**src/rtl/mandelbrot_pkg.sv**
```systemverilog
// mandelbrot_pkg
// Shared definitions for the Mandelbrot pixel fetch path: the fetch FSM state encoding, the
// iteration-code width, and the bit layout of a buffered pixel entry {eof, eol, data}.
package mandelbrot_pkg;

  localparam int unsigned CODE_W    = 4;
  localparam int unsigned ENTRY_EOL = 4;
  localparam int unsigned ENTRY_EOF = 5;
  localparam int unsigned ENTRY_W   = 6;

  typedef enum logic [1:0] {
    FETCH_IDLE,
    FETCH_ISSUE,
    FETCH_WAIT_START,
    FETCH_WAIT_DONE
  } fetch_state_e;

  function automatic logic [ENTRY_W-1:0] pack_entry(input logic eof, input logic eol,
                                                    input logic [CODE_W-1:0] data);
    logic [ENTRY_W-1:0] e;
    e = '0;
    e[CODE_W-1:0] = data;
    e[ENTRY_EOL]  = eol;
    e[ENTRY_EOF]  = eof;
    return e;
  endfunction

endpackage

```
**src/rtl/pixel_fifo.sv**
```systemverilog
// pixel_fifo
// Show-ahead synchronous FIFO: the head entry is presented combinationally on o_head.
// Ports:
//   clk, rst     clock, synchronous active-high reset (empties the FIFO)
//   i_push       write i_push_data (ignored when full unless a pop happens in the same cycle)
//   i_pop        drop the head entry (ignored when empty)
//   o_head       head entry, forced to zero while empty
//   o_count      number of stored entries (0..DEPTH)
//   o_full       o_count == DEPTH
//   o_empty      o_count == 0
module pixel_fifo #(
  parameter int unsigned DEPTH = 8,
  parameter int unsigned DW    = 6
) (
  input  logic                   clk,
  input  logic                   rst,
  input  logic                   i_push,
  input  logic [DW-1:0]          i_push_data,
  input  logic                   i_pop,
  output logic [DW-1:0]          o_head,
  output logic [$clog2(DEPTH):0] o_count,
  output logic                   o_full,
  output logic                   o_empty
);

  localparam int unsigned AW = $clog2(DEPTH);
  localparam logic [AW:0] FullCount = (AW + 1)'(DEPTH);

  logic [DW-1:0] r_mem [DEPTH];
  logic [AW-1:0] r_wr_ptr;
  logic [AW-1:0] r_rd_ptr;
  logic [AW:0]   r_count;
  logic          w_do_push;
  logic          w_do_pop;

  assign o_empty   = (r_count == '0);
  assign o_full    = (r_count == FullCount);
  assign o_count   = r_count;
  assign w_do_pop  = i_pop && !o_empty;
  assign w_do_push = i_push && (!o_full || w_do_pop);
  assign o_head    = o_empty ? '0 : r_mem[r_rd_ptr];

  always_ff @(posedge clk) begin
    if (w_do_push) begin
      r_mem[r_wr_ptr] <= i_push_data;
    end
  end

  always_ff @(posedge clk) begin
    if (rst) begin
      r_wr_ptr <= '0;
      r_rd_ptr <= '0;
      r_count  <= '0;
    end else begin
      if (w_do_push) r_wr_ptr <= r_wr_ptr + 1'b1;
      if (w_do_pop)  r_rd_ptr <= r_rd_ptr + 1'b1;
      case ({w_do_push, w_do_pop})
        2'b10:   r_count <= r_count + 1'b1;
        2'b01:   r_count <= r_count - 1'b1;
        default: r_count <= r_count;
      endcase
    end
  end

endmodule

```
**src/rtl/mandelbrot_pixel_fetch.sv**
```systemverilog
// mandelbrot_pixel_fetch
// Requests pixels from the Mandelbrot engine one at a time, captures each 4-bit iteration
// code, tags it with line/frame position and buffers it for the video readout stream.
// Ports:
//   clk, rst          clock, synchronous active-high reset
//   enable            keep requesting pixels while high
//   eng_run           one-cycle request pulse to the engine
//   eng_running       engine busy
//   eng_ctr           engine iteration code, valid once eng_running falls
//   eng_finished      engine frame-complete flag, checked against our eof tag
//   pix_valid/ready   output stream handshake
//   pix_data/eol/eof  head pixel code and position tags
//   busy              fetch FSM not idle
//   sync_err          sticky frame-boundary mismatch
module mandelbrot_pixel_fetch
  import mandelbrot_pkg::*;
#(
  parameter int unsigned DEPTH  = 8,
  parameter int unsigned WIDTH  = 320,
  parameter int unsigned HEIGHT = 240
) (
  input  logic              clk,
  input  logic              rst,
  input  logic              enable,
  output logic              eng_run,
  input  logic              eng_running,
  input  logic [CODE_W-1:0] eng_ctr,
  input  logic              eng_finished,
  output logic              pix_valid,
  output logic [CODE_W-1:0] pix_data,
  output logic              pix_eol,
  output logic              pix_eof,
  input  logic              pix_ready,
  output logic              busy,
  output logic              sync_err
);

  localparam int unsigned XW = (WIDTH > 1) ? $clog2(WIDTH) : 1;
  localparam int unsigned YW = (HEIGHT > 1) ? $clog2(HEIGHT) : 1;
  localparam int unsigned CW = $clog2(DEPTH) + 1;
  localparam logic [XW-1:0] XLast  = XW'(WIDTH - 1);
  localparam logic [YW-1:0] YLast  = YW'(HEIGHT - 1);
  localparam logic [CW-1:0] DepthC = CW'(DEPTH);

  fetch_state_e       r_state;
  fetch_state_e       w_state_next;
  logic [XW-1:0]      r_x;
  logic [YW-1:0]      r_y;
  logic               r_sync_err;
  logic               w_push;
  logic               w_pop;
  logic               w_eol;
  logic               w_eof;
  logic [CW-1:0]      w_count;
  logic [CW-1:0]      w_post_count;
  logic               w_full;
  logic               w_empty;
  logic [ENTRY_W-1:0] w_head;

  assign w_eol = (r_x == XLast);
  assign w_eof = w_eol && (r_y == YLast);
  assign w_pop = pix_ready && !w_empty;

  // Occupancy as it will be after this cycle's push and any concurrent pop.
  assign w_post_count = w_count + CW'(1) - CW'(w_pop);

  pixel_fifo #(
    .DEPTH (DEPTH),
    .DW    (ENTRY_W)
  ) u_fifo (
    .clk         (clk),
    .rst         (rst),
    .i_push      (w_push),
    .i_push_data (pack_entry(w_eof, w_eol, eng_ctr)),
    .i_pop       (w_pop),
    .o_head      (w_head),
    .o_count     (w_count),
    .o_full      (w_full),
    .o_empty     (w_empty)
  );

  always_ff @(posedge clk) begin
    if (rst) r_state <= FETCH_IDLE;
    else     r_state <= w_state_next;
  end

  // A request is only issued with a free FIFO slot, so the eventual push can never overflow.
  always_comb begin
    w_state_next = r_state;
    w_push       = 1'b0;
    eng_run      = 1'b0;
    unique case (r_state)
      FETCH_IDLE: begin
        if (enable && !eng_running && !w_full) w_state_next = FETCH_ISSUE;
      end
      FETCH_ISSUE: begin
        eng_run      = 1'b1;
        w_state_next = FETCH_WAIT_START;
      end
      FETCH_WAIT_START: begin
        if (eng_running) w_state_next = FETCH_WAIT_DONE;
      end
      FETCH_WAIT_DONE: begin
        if (!eng_running) begin
          w_push = 1'b1;
          if (enable && (w_post_count < DepthC)) w_state_next = FETCH_ISSUE;
          else                                   w_state_next = FETCH_IDLE;
        end
      end
      default: w_state_next = FETCH_IDLE;
    endcase
  end

  always_ff @(posedge clk) begin
    if (rst) begin
      r_x        <= '0;
      r_y        <= '0;
      r_sync_err <= 1'b0;
    end else if (w_push) begin
      if (w_eol) begin
        r_x <= '0;
        r_y <= w_eof ? '0 : r_y + 1'b1;
      end else begin
        r_x <= r_x + 1'b1;
      end
      if (eng_finished != w_eof) r_sync_err <= 1'b1;
    end
  end

  assign pix_valid = !w_empty;
  assign pix_data  = w_head[CODE_W-1:0];
  assign pix_eol   = w_head[ENTRY_EOL];
  assign pix_eof   = w_head[ENTRY_EOF];
  assign busy      = (r_state != FETCH_IDLE);
  assign sync_err  = r_sync_err;

endmodule

```
**config.mk**
```make
export PLATFORM = asap7
export DESIGN_NAME = mandelbrot_pixel_fetch
export DESIGN_NICKNAME = d
export VERILOG_FILES = /design/src/rtl/mandelbrot_pkg.sv /design/src/rtl/pixel_fifo.sv /design/src/rtl/mandelbrot_pixel_fetch.sv
export SDC_FILE = /design/constraint.sdc
export NUM_CORES = 1
export LEC_CHECK = 0
export BUFFER_PORTS_ARGS = -buffer_cell BUFx3_ASAP7_75t_R
export CAP_MARGIN = 25
export CORE_MARGIN = 2
export CORE_UTILIZATION = 40
export CORNER = BC
export CTS_CLUSTER_DIAMETER = 25
export DETAILED_ROUTE_END_ITERATION = 12
export GPL_ROUTABILITY_DRIVEN = 0
export MAX_ROUTING_LAYER = M5
export PLACE_DENSITY = 0.66
export SLEW_MARGIN = 10
export SYNTH_ARGS = -nofsm -noshare
export SYNTH_HDL_FRONTEND = slang
export SYNTH_SLANG_ARGS = --single-unit
```
**constraint.sdc**
```tcl
# times in ps, capacitances in fF
create_clock -name clk -period 260 [get_ports clk]
set_input_delay 52 -clock clk [delete_from_list [all_inputs] [get_ports clk]]
set_output_delay 52 -clock clk [all_outputs]
set_load 10 [all_outputs]
```
==> Word level (Yosys, flattened, before mapping) <==
Memory sizes are Yosys's and may differ from the RTL's. A register that Yosys moved wholly into a read port is not among the register bits.
Cells that the tools add are included.
{ "op_classes": {"n_addsub": 7, "n_reduce_logical": 18, "muxes": 16, "eq_ne": 12, "order_cmp": 1} }
{ "ops": {"columns": ["cell", "n"], "rows": [
  ["9-bit by 1-bit adder with 9-bit output (second input constant)", 1],
  ["9-bit == test (second input constant)", 1],
  ["9-bit 2-to-1 mux", 1],
  ["8-bit by 1-bit adder with 8-bit output (second input constant)", 1],
  ["8-bit == test (second input constant)", 1],
  ["8-bit 2-to-1 mux", 1],
  ["2-bit one-hot mux with 4 select lines", 1],
  ["4-bit one-hot mux with 2 select lines", 1],
  ["1-bit logical AND", 7],
  ["3-bit by 1-bit adder with 3-bit output (second input constant)", 2],
  ["2-bit == test (second input constant)", 3],
  ["1-bit 2-to-1 mux", 6],
  ["2-bit 2-to-1 mux", 3],
  ["3-bit 2-to-1 mux", 2],
  ["6-bit 2-to-1 mux", 1],
  ["2-bit inequality test (second input constant)", 3],
  ["4-bit by 1-bit adder with 4-bit output (second input constant)", 1],
  ["2-bit by 1-bit == test with 1-bit output (second input constant)", 2],
  ["4-bit == test (second input constant)", 1],
  ["4-bit zero test", 1],
  ["4-bit less-than comparator (second input constant)", 1],
  ["2-bit AND reduction", 2],
  ["2-bit nonzero test", 2],
  ["4-bit by 1-bit subtractor with 4-bit output", 1],
  ["6 further kinds", 8]
]} }
{ "word_totals": {"word_cells": 62, "memories": 1, "register_bits": 30, "out_inout_bits": 10, "input_bits": 10, "ram_bits": 48} }
{ "memory_table": {"columns": ["memory", "words", "width", "rd", "rd_clocked_by_memory_dff", "wr", "line_no", "text"], "rows": [
  ["u_fifo.r_mem", 8, 6, 1, 1, 1, "pixel_fifo.sv:29", "logic [DW-1:0] r_mem [DEPTH];"]
]} }

==> Depth between registers and ports, before layout <==
Gate-level depths: netlist of the first run.
{ "logic_depth": {"word_depth": 9, "mapped_depth": 7, "ltp_nobuf": 4} }

==> By module <==
Synthesis of the first run repeated with hierarchy kept, for this count alone.
{ "unflattened": {"hier_cells": 472, "area_unflattened_um2": 58.189} }
{ "by_module_without_submodules": {"columns": ["module", "cells_per_inst", "area_each_um2", "instances", "seq_area_each_um2"], "rows": [
  ["pixel_fifo", 359, 43.376, 1, 17.788],
  ["mandelbrot_pixel_fetch", 113, 14.813, 1, 5.832]
]} }

==> Worst setup path after synthesis of the first run <==
OpenSTA, ideal clock, no wires.
{ "synth_timing": {"path_kind": "reg2out", "start": "register u_fifo.r_count[1] (netlist: u_fifo.o_count[1])", "end": "output port pix_data[0]", "required_ps": 208.0, "n_path_buf": 1, "path_slack_ps": 20.3, "path_stages_with_launch": 5, "t_arrival_ps": 187.7, "path_cell_list": "DFFHQNx1 -> BUFx2 -> AND4x1 -> INVx1 -> AND3x1"} }
{ "synth_via": {"elab_chain_cells": 2} }
{ "synth_lines": {"columns": ["element", "line_no", "text"], "rows": [
  ["start: declaration", "pixel_fifo.sv:32", "logic [AW:0] r_count;"],
  ["start signal: assignment", "pixel_fifo.sv:58", "2'b10: r_count <= r_count + 1'b1;"],
  ["start signal: assignment", "pixel_fifo.sv:59", "2'b01: r_count <= r_count - 1'b1;"],
  ["start signal: assignment", "pixel_fifo.sv:60", "default: r_count <= r_count;"],
  ["4-bit zero test", "pixel_fifo.sv:36", "assign o_empty = (r_count == '0);"],
  ["6-bit 2-to-1 mux", "pixel_fifo.sv:41", "assign o_head = o_empty ? '0 : r_mem[r_rd_ptr];"],
  ["end: declaration", "mandelbrot_pixel_fetch.sv:30", "output logic [CODE_W-1:0] pix_data,"]
]} }
No other way between the ends.

==> results of run 1 <==
-- through the flow --
step	hold WS, ps	setup slack [ps]	power (uW)
4_1_cts	11.5	-6.64	1130
3_3_place_gp	36.3	40.4	839
6_report	12.3	-8.64	1140
2_1_floorplan	35.2	20.3	791
3_5_place_dp	36.2	36.6	841
5_1_grt	10.1	-14.3	1170
-- area by class of cell --
| class | instances | share of cell area (%) |
|---|---|---|
| tap | 88 | 4.03 |
| inverter | 62 | 4.26 |
| clock buffer | 12 | 2.18 |
| multi-input combinational | 298 | 47.3 |
| timing repair buffer | 28 | 4.81 |
| sequential | 81 | 37.2 |
| clock inverter | 2 | 0.229 |
-- report_power, final --
part | internal (uW) | switching, uW | total [uW]
Combinational | 142 | 187 | 328
Sequential | 501 | 20.1 | 521
Clock | 131 | 161 | 291
Total | 773 | 367 | 1140
-- sequential cells by signal (all words and copies together) (netlist names), named ones only --
signal	flops
r_state	2
r_x	9
r_y	8
sync_err	1
u_fifo.o_count	4
u_fifo.r_mem	48
u_fifo.r_rd_ptr	3
u_fifo.r_wr_ptr	3
-- per-layer routing --
| layer | part of all wire [%] | up-vias | track usage [%] |
|---|---|---|---|
| M2 | 41 | 2182 | 11.0 |
| M4 | 8.1 | 14 | 2.24 |
| M3 | 50 | 166 | 9.75 |
| M1 | - | 1638 | - |
| M7 | 0 | - | - |
| M5 | 1.4 | 0 | 1.03 |
| M6 | 0 | 0 | - |
-- worst register-to-register path, stage by stage, from the launching register on --
cell	delay, ps
DFFHQNx1	61
NOR3x2	27
OA211x2	56
NAND2x1	42
AND3x1	24
-- cells in the final DEF (no fill, tap or decap), drive strengths merged --
cell and count:
OR5 7, AND4 2, OA211 29, OA21 7
OR2 5, AO221 2, OAI21 15, AND3 66
OA31 2, OA221 1, AOI211 2, AOI21 11
OR3 27, BUF 40, XNOR2 4, NAND3 1
NOR2 4, AND5 2, XOR2 3, AND2 11
OA22 1, INV 64, NOR3 4, OR4 8
AO21 44, DFFHQN 81, NAND2 40
-- kinds of logic (layout without fill, tap and decap cells) --
| group | count (synthesis) | count (layout) |
|---|---|---|
| AND/OR/NAND/NOR | 177 | 177 |
| AO/OA/AOI/OAI | 114 | 114 |
| buffers and inverters | 92 | 104 |
| XOR/XNOR | 7 | 7 |
| flip-flops | 81 | 81 |
-- path summary, 6_finish.rpt --
kind	startpoint	to	slack [ps]	depth (start not counted)
hold reg to reg	u_fifo.r_mem[7][4]	u_fifo.r_mem[7][4]	36	1
hold / removal	rst	r_state[0]	12	2
setup / recovery	register	pix_eol	-9	6
setup reg to reg	r_state[1]	u_fifo.r_wr_ptr[2]	40	4
-- repair_timing --
action                                  CTS  global route
endpoints found under the setup margin    6             7
pin swaps                                 2             0
gates resized for setup                  14             6
gates cloned                              0             2
==> impl_metrics.sql, run 1 <==
INSERT INTO impl_metrics (metric_group, metric, value, unit) VALUES
('finish', 'stdcell_area', '63.6', 'sq um'),
('critical_path', 'cpMostUsedCell', 'BUFx6f', ''),
('cts', 'htree_num_levels', '3', ''),
('floorplanning', 'core_region_area', '143', 'sq um'),
('cts', 'cts_post_setup_buffers_inserted', '0', ''),
('synthesis', 'synth.largest_area_cell', 'DFFHQNx1', ''),
('synthesis', 'synth_area_per_cell', '0.125', 'sq um'),
('synthesis', 'simple_gate_area_share_of_the_yosys_netlist', '28.1', '%'),
('critical_path', 'timing.setup.critical_path_class', 'register to primary output', ''),
('placement', 'placed_cell_area', '61.4', 'sq um'),
('finish', 'area.sequential', '23.6', 'sq um'),
('finish', 'layout-area-overhead-vs-synth', '8.10', '%'),
('global_routing', 'overall_track_demand_over_capacity_in_global_routing', '6.46', '%'),
('synthesis', 'synth_most_common_cell', 'DFFHQNx1', ''),
('critical_path', 'crit_path_cell_trace', 'BUFx6f -> NAND2x1 -> OA211x2 -> OR3x1 -> AND3x1 -> BUFx6f', ''),
('outcome', 'result_of_the_run', 'complete, but fails checks', ''),
('synthesis', 'synth.yosys.warnings', '1', ''),
('detailed_routing', 'vias', '4000', ''),
('global_routing', 'grt.overflow.total', '0', ''),
('detailed_routing', 'drc_errors', '0', ''),
('sta', 'grt_setup_unrepaired', 'true', ''),
('global_routing', 'grt_first_pass_wirelength', '1.70', 'mm'),
('cts', 'max-clock-path-buffers', '2', ''),
('synthesis', 'synth-compound-area-share', '21.1', '%'),
('critical_path', 'crit_path_top_delay_cell', 'DFFHQNx2', ''),
('synthesis', 'synthTopCellsByCount', '81 x DFFHQNx1, 65 x AND3x1, 62 x INVx1', ''),
('finish', 'fin_util', '44.5', '%'),
('detailed_routing', 'detail_route.first_pass.iterations', '3', ''),
('synthesis', 'synth_top_cell_area_share', '40.1', '%'),
('floorplanning', 'site_row_count', '44', ''),
('synthesis', 'synth-async-reset-ratio', '0', '%'),
('floorplanning', 'die-area', '260', 'sq um'),
('placement', 'numPlacedInstances', '555', ''),
('sta', 'final-hold-violation-count', '0', ''),
('cts', 'cts_root_buffer', 'BUFx4', ''),
('power_and_ir_drop', 'cellLeakagePower', '0.0427', 'uW'),
('detailed_routing', 'wl', '1.07', 'mm'),
('critical_path', 'crit_fanout', '24', ''),
('sta', 'slew-limit-headroom', '66.1', '%'),
('finish', 'filler_cell_count', '699', ''),
('synthesis', 'synth_adder_area_share', '0', '%'),
('sta', 'worst_path_setup_slack_after_routing', '-8.64', 'ps'),
('detailed_routing', 'first_iter_violations', '100', ''),
('critical_path', 'cpPeakStageDelay', '50', 'ps'),
('outcome', 'violated_checks', 'setup timing', ''),
('critical_path', 'critPathRequiredTime', '208', 'ps'),
('critical_path', 'timing.critical_path.max_delay_family', 'flip-flops', ''),
('synthesis', 'post_synth_main_area_contributors', 'DFFHQNx1 40%, AND3x1 9.7%, AO21x1 6.5%, NAND2x1 5.9%, OA211x2 5.7%', ''),
('cts', 'total_clock_buffers_created_by_cts', '9', ''),
('critical_path', 'critPathArrivalTime', '217', 'ps'),
('cts', 'cts.sinks', '81', ''),
('detailed_routing', 'm3_length', '532', 'um'),
('sta', 'max_slew.worst_pin.slew', '109', 'ps'),
('detailed_routing', 'drtAntennaViolNets', '0', ''),
('finish', 'num_antenna_cells', '0', ''),
('synthesis', 'xor_xnor_share_of_the_synthesized_area', '1.91', '%'),
('global_routing', 'vias_in_the_first_global_route', '3579', ''),
('detailed_routing', 'm4_wire_len', '87', 'um'),
('synthesis', 'synth_comb_area_leader', 'simple AND/OR/NAND/NOR gates', ''),
('sta', 'count_of_final_setup_violators', '6', ''),
('synthesis', 'postSynthRegisterBits', '81', ''),
('detailed_routing', 'drt_m2_wl', '436', 'um'),
('floorplanning', 'ios', '20', ''),
('placement', 'portBuffers', '19', ''),
('cts', 'tritoncts', 'done', ''),
('floorplanning', 'initial_core_util', '41.1', '%'),
('power_and_ir_drop', 'vdd.ir_drop.worst', '0.00489', 'V'),
('synthesis', 'syn-num-nets', '481', ''),
('sta', 'drv_slew', '0', ''),
('finish', 'instances_no_fill', '571', ''),
('sta', 'maximum_operating_frequency', '3720', 'MHz');
Power figures use the tool's default switching activity.
==> inputs of run 2 (changes only) <==
REMOVE_ABC_BUFFERS = 1   (was unset)
SLEW_MARGIN = unset   (was 10)
==> impl_metrics.sql, run 2 (synthesis gave the netlist of run 1 again) <==
INSERT INTO impl_metrics (metric_group, metric, value, unit) VALUES
('cts', 'cts_root_buffer', 'BUFx4', ''),
('global_routing', 'overall_track_demand_over_capacity_in_global_routing', '6.68', '%'),
('sta', 'slew-limit-headroom', '64.3', '%'),
('sta', 'maximum_operating_frequency', '3790', 'MHz'),
('critical_path', 'critPathRequiredTime', '208', 'ps'),
('power_and_ir_drop', 'power.sequential.fraction', '45.5', '%'),
('global_routing', 'largest_net_degree_at_the_start_of_global_routing', '25', ''),
('finish', 'layout-area-overhead-vs-synth', '8.40', '%'),
('min_path', 'worst_hold_startpoint', 'rst', ''),
('finish', 'layout.cells.most_common_list', '79 x DFFHQNx1, 65 x AND3x1, 61 x INVx1', ''),
('power_and_ir_drop', 'power_density', '18100', 'mW/mm^2'),
('cts', 'max-clock-path-buffers', '2', ''),
('finish', 'top_regs', 'u_fifo.r_mem x48, r_x x9, r_y x8', ''),
('detailed_routing', 'viasPerCell', '7.01', ''),
('outcome', 'result_of_the_run', 'complete, but fails checks', ''),
('critical_path', 'crit_path_end_kind', 'primary output', ''),
('finish', 'final_layout_size_suffix_gt1_share', '24.3', '%'),
('finish', 'largest_reg_flops', '48', ''),
('outcome', 'violated_checks', 'setup timing', ''),
('run', 'max_cap_viol_count', '0', ''),
('detailed_routing', 'detailed_route_wire_length_per_cell', '1.93', 'um'),
('cts', 'tritoncts', 'done', ''),
('critical_path', 'crit_fanout', '12', ''),
('global_routing', 'grt_first_pass_wirelength', '1.73', 'mm'),
('sta', 'period_minus_slack', '264', 'ps'),
('sta', 'count_of_final_setup_violators', '6', ''),
('sta', 'finalClockSkew', '2.75', 'ps'),
('cts', 'htree_num_levels', '3', ''),
('floorplanning', 'die-area', '260', 'sq um'),
('sta', 'fin_tns_setup', '-19.0', 'ps'),
('cts', 'total_clock_buffers_created_by_cts', '9', ''),
('placement', 'placed_cell_area', '61.3', 'sq um'),
('finish', 'layout.cells.most_common', 'DFFHQNx1', ''),
('detailed_routing', 'drtAntennaViolNets', '0', ''),
('floorplanning', 'initial_core_util', '41.1', '%'),
('cts', 'cts.sinks', '81', ''),
('floorplanning', 'core_region_area', '143', 'sq um'),
('sta', 'worst_path_setup_slack_after_routing', '-3.67', 'ps'),
('power_and_ir_drop', 'cell_internal_pwr', '790', 'uW'),
('min_path', 'hold_path_class', 'input port to register', ''),
('finish', 'stdcell_area', '63.8', 'sq um'),
('power_and_ir_drop', 'power_frac_clock', '26.6', '%'),
('finish', 'regMostFlops', 'u_fifo.r_mem', ''),
('placement', 'numPlacedInstances', '555', ''),
('critical_path', 'worstRegToRegCells', '4', ''),
('finish', 'nNetsFinal', '490', ''),
('power_and_ir_drop', 'cellLeakagePower', '0.0429', 'uW'),
('floorplanning', 'die_x', '16.1', 'um'),
('detailed_routing', 'first_iter_violations', '234', ''),
('detailed_routing', 'vias', '4016', ''),
('cts', 'cts_post_setup_buffers_inserted', '0', ''),
('sta', 'final-hold-violation-count', '0', ''),
('critical_path', 'timing.reg2reg.setup_slack', '41', 'ps'),
('detailed_routing', 'wl', '1.11', 'mm'),
('floorplanning', 'site_row_count', '44', ''),
('placement', 'portBuffers', '19', ''),
('min_path', 'hold-path-cell-count', '2', ''),
('critical_path', 'worst_setup_path_start_kind', 'register', ''),
('detailed_routing', 'drc_errors', '0', ''),
('floorplanning', 'die_y', '16.1', 'um'),
('min_path', 'min_delay_worst_endpoint', 'r_state[0]', ''),
('critical_path', 'critPathArrivalTime', '212', 'ps'),
('sta', 'final_min_period_over_clock_period', '101', '%'),
('critical_path', 'timing.setup.critical_path_class', 'register to primary output', ''),
('critical_path', 'crit-reg2reg-capture', 'u_fifo.r_wr_ptr[2]', ''),
('critical_path', 'worstReg2RegStart', 'r_state[1]', ''),
('detailed_routing', 'detail_route.first_pass.iterations', '4', ''),
('finish', 'instances_no_fill', '573', ''),
('global_routing', 'grt.overflow.total', '0', ''),
('placement', 'place.detailed.hpwl', '748', 'um'),
('finish', 'num_antenna_cells', '0', ''),
('power_and_ir_drop', 'vdd.ir_drop.worst', '0.00425', 'V'),
('power_and_ir_drop', 'power_switching_share', '31.6', '%'),
('floorplanning', 'ios', '20', ''),
('global_routing', 'vias_in_the_first_global_route', '3613', ''),
('sta', 'max_slew.worst_pin.slew', '114', 'ps'),
('cts', 'clkLatencyLatePin', '48', 'ps'),
('cts', 'hold_buffers', '0', ''),
('power_and_ir_drop', 'power_switching', '365', 'uW'),
('cts', 'cts.reportedPaths.clkPinSlew', '17', 'ps'),
('power_and_ir_drop', 'share_comb_of_total_power', '27.9', '%'),
('sta', 'grt_setup_unrepaired', 'true', ''),
('sta', 'drv_slew', '0', '');
run 2: cell count changes in the layout (fill, tap and decap cells not counted):
cell   before  now
BUFx2       0    2
BUFx3      18   19
INVx1      62   61
INVx2       0    1
INVx3       2    1
run 2: critical path, cell delays in order (launching register included):
cell and delay, ps:
DFFHQNx2 50, BUFx10 24, NAND2x1 7, OA211x2 27, OR3x1 21, AND3x1 15
BUFx6f 16
run 2: how the worst max path moves through the flow:
stage                                    end  slack (ps)  cells after the start
final                            pix_data[3]          -4                      6
after global routing             pix_data[1]         -13                      6
after CTS                        pix_data[2]          -5                      6
after detailed placement  u_fifo.r_wr_ptr[2]          36                      5
after global placement    u_fifo.r_wr_ptr[2]          40                      5
after floorplan                  pix_data[0]         -32                      3
run 2: metrics by stage:
stage / worst slack, ps / total power, uW / utilization [%] / hold WS [ps]
global placement: 39.7 / 836 / 42.9 / 36.2
detailed placement: 36.3 / 837 / 42.9 / 36.2
floorplan: -32.4 / 784 / - / 35.2
finish: -3.67 / 1150 / 44.6 / 13.6
global route: -12.6 / 1180 / 44.6 / 11.5
CTS: -4.86 / 1150 / 44.4 / 12.4
run 2: what timing repair did:
action                     in CTS  in global routing
gates resized for setup        16                  6
pin swaps                       1                  0
setup endpoints to repair       7                  6
gates cloned                    1                  1
run 2: area by class of cell:
cell class | count | area (sq um)
sequential | 81 | 23.6
multi-input combinational | 298 | 30.1
clock inverter | 1 | 0.0729
tap | 88 | 2.57
inverter | 62 | 2.73
timing repair buffer | 28 | 3.03
clock buffer | 15 | 1.65
fill | 738 | 79.3
run 2: power by group through the flow:
stage	combinational (uW)	sequential (uW)	clock (uW)
after floorplan	220	563	0
after global placement	295	541	0
after detailed placement	296	541	0
after CTS	318	524	311
after global routing	334	527	323
final	322	526	307
run 2: metal layers:
metal  vias to the layer above  GRT usage, %  wire length, um
M4                          17          1.93               81
M3                         161          9.56              527
M6                           0             -                0
M2                        2198          12.1              479
M5                           0          1.39               19
M1                        1640             -                -
M7                           -             -                0
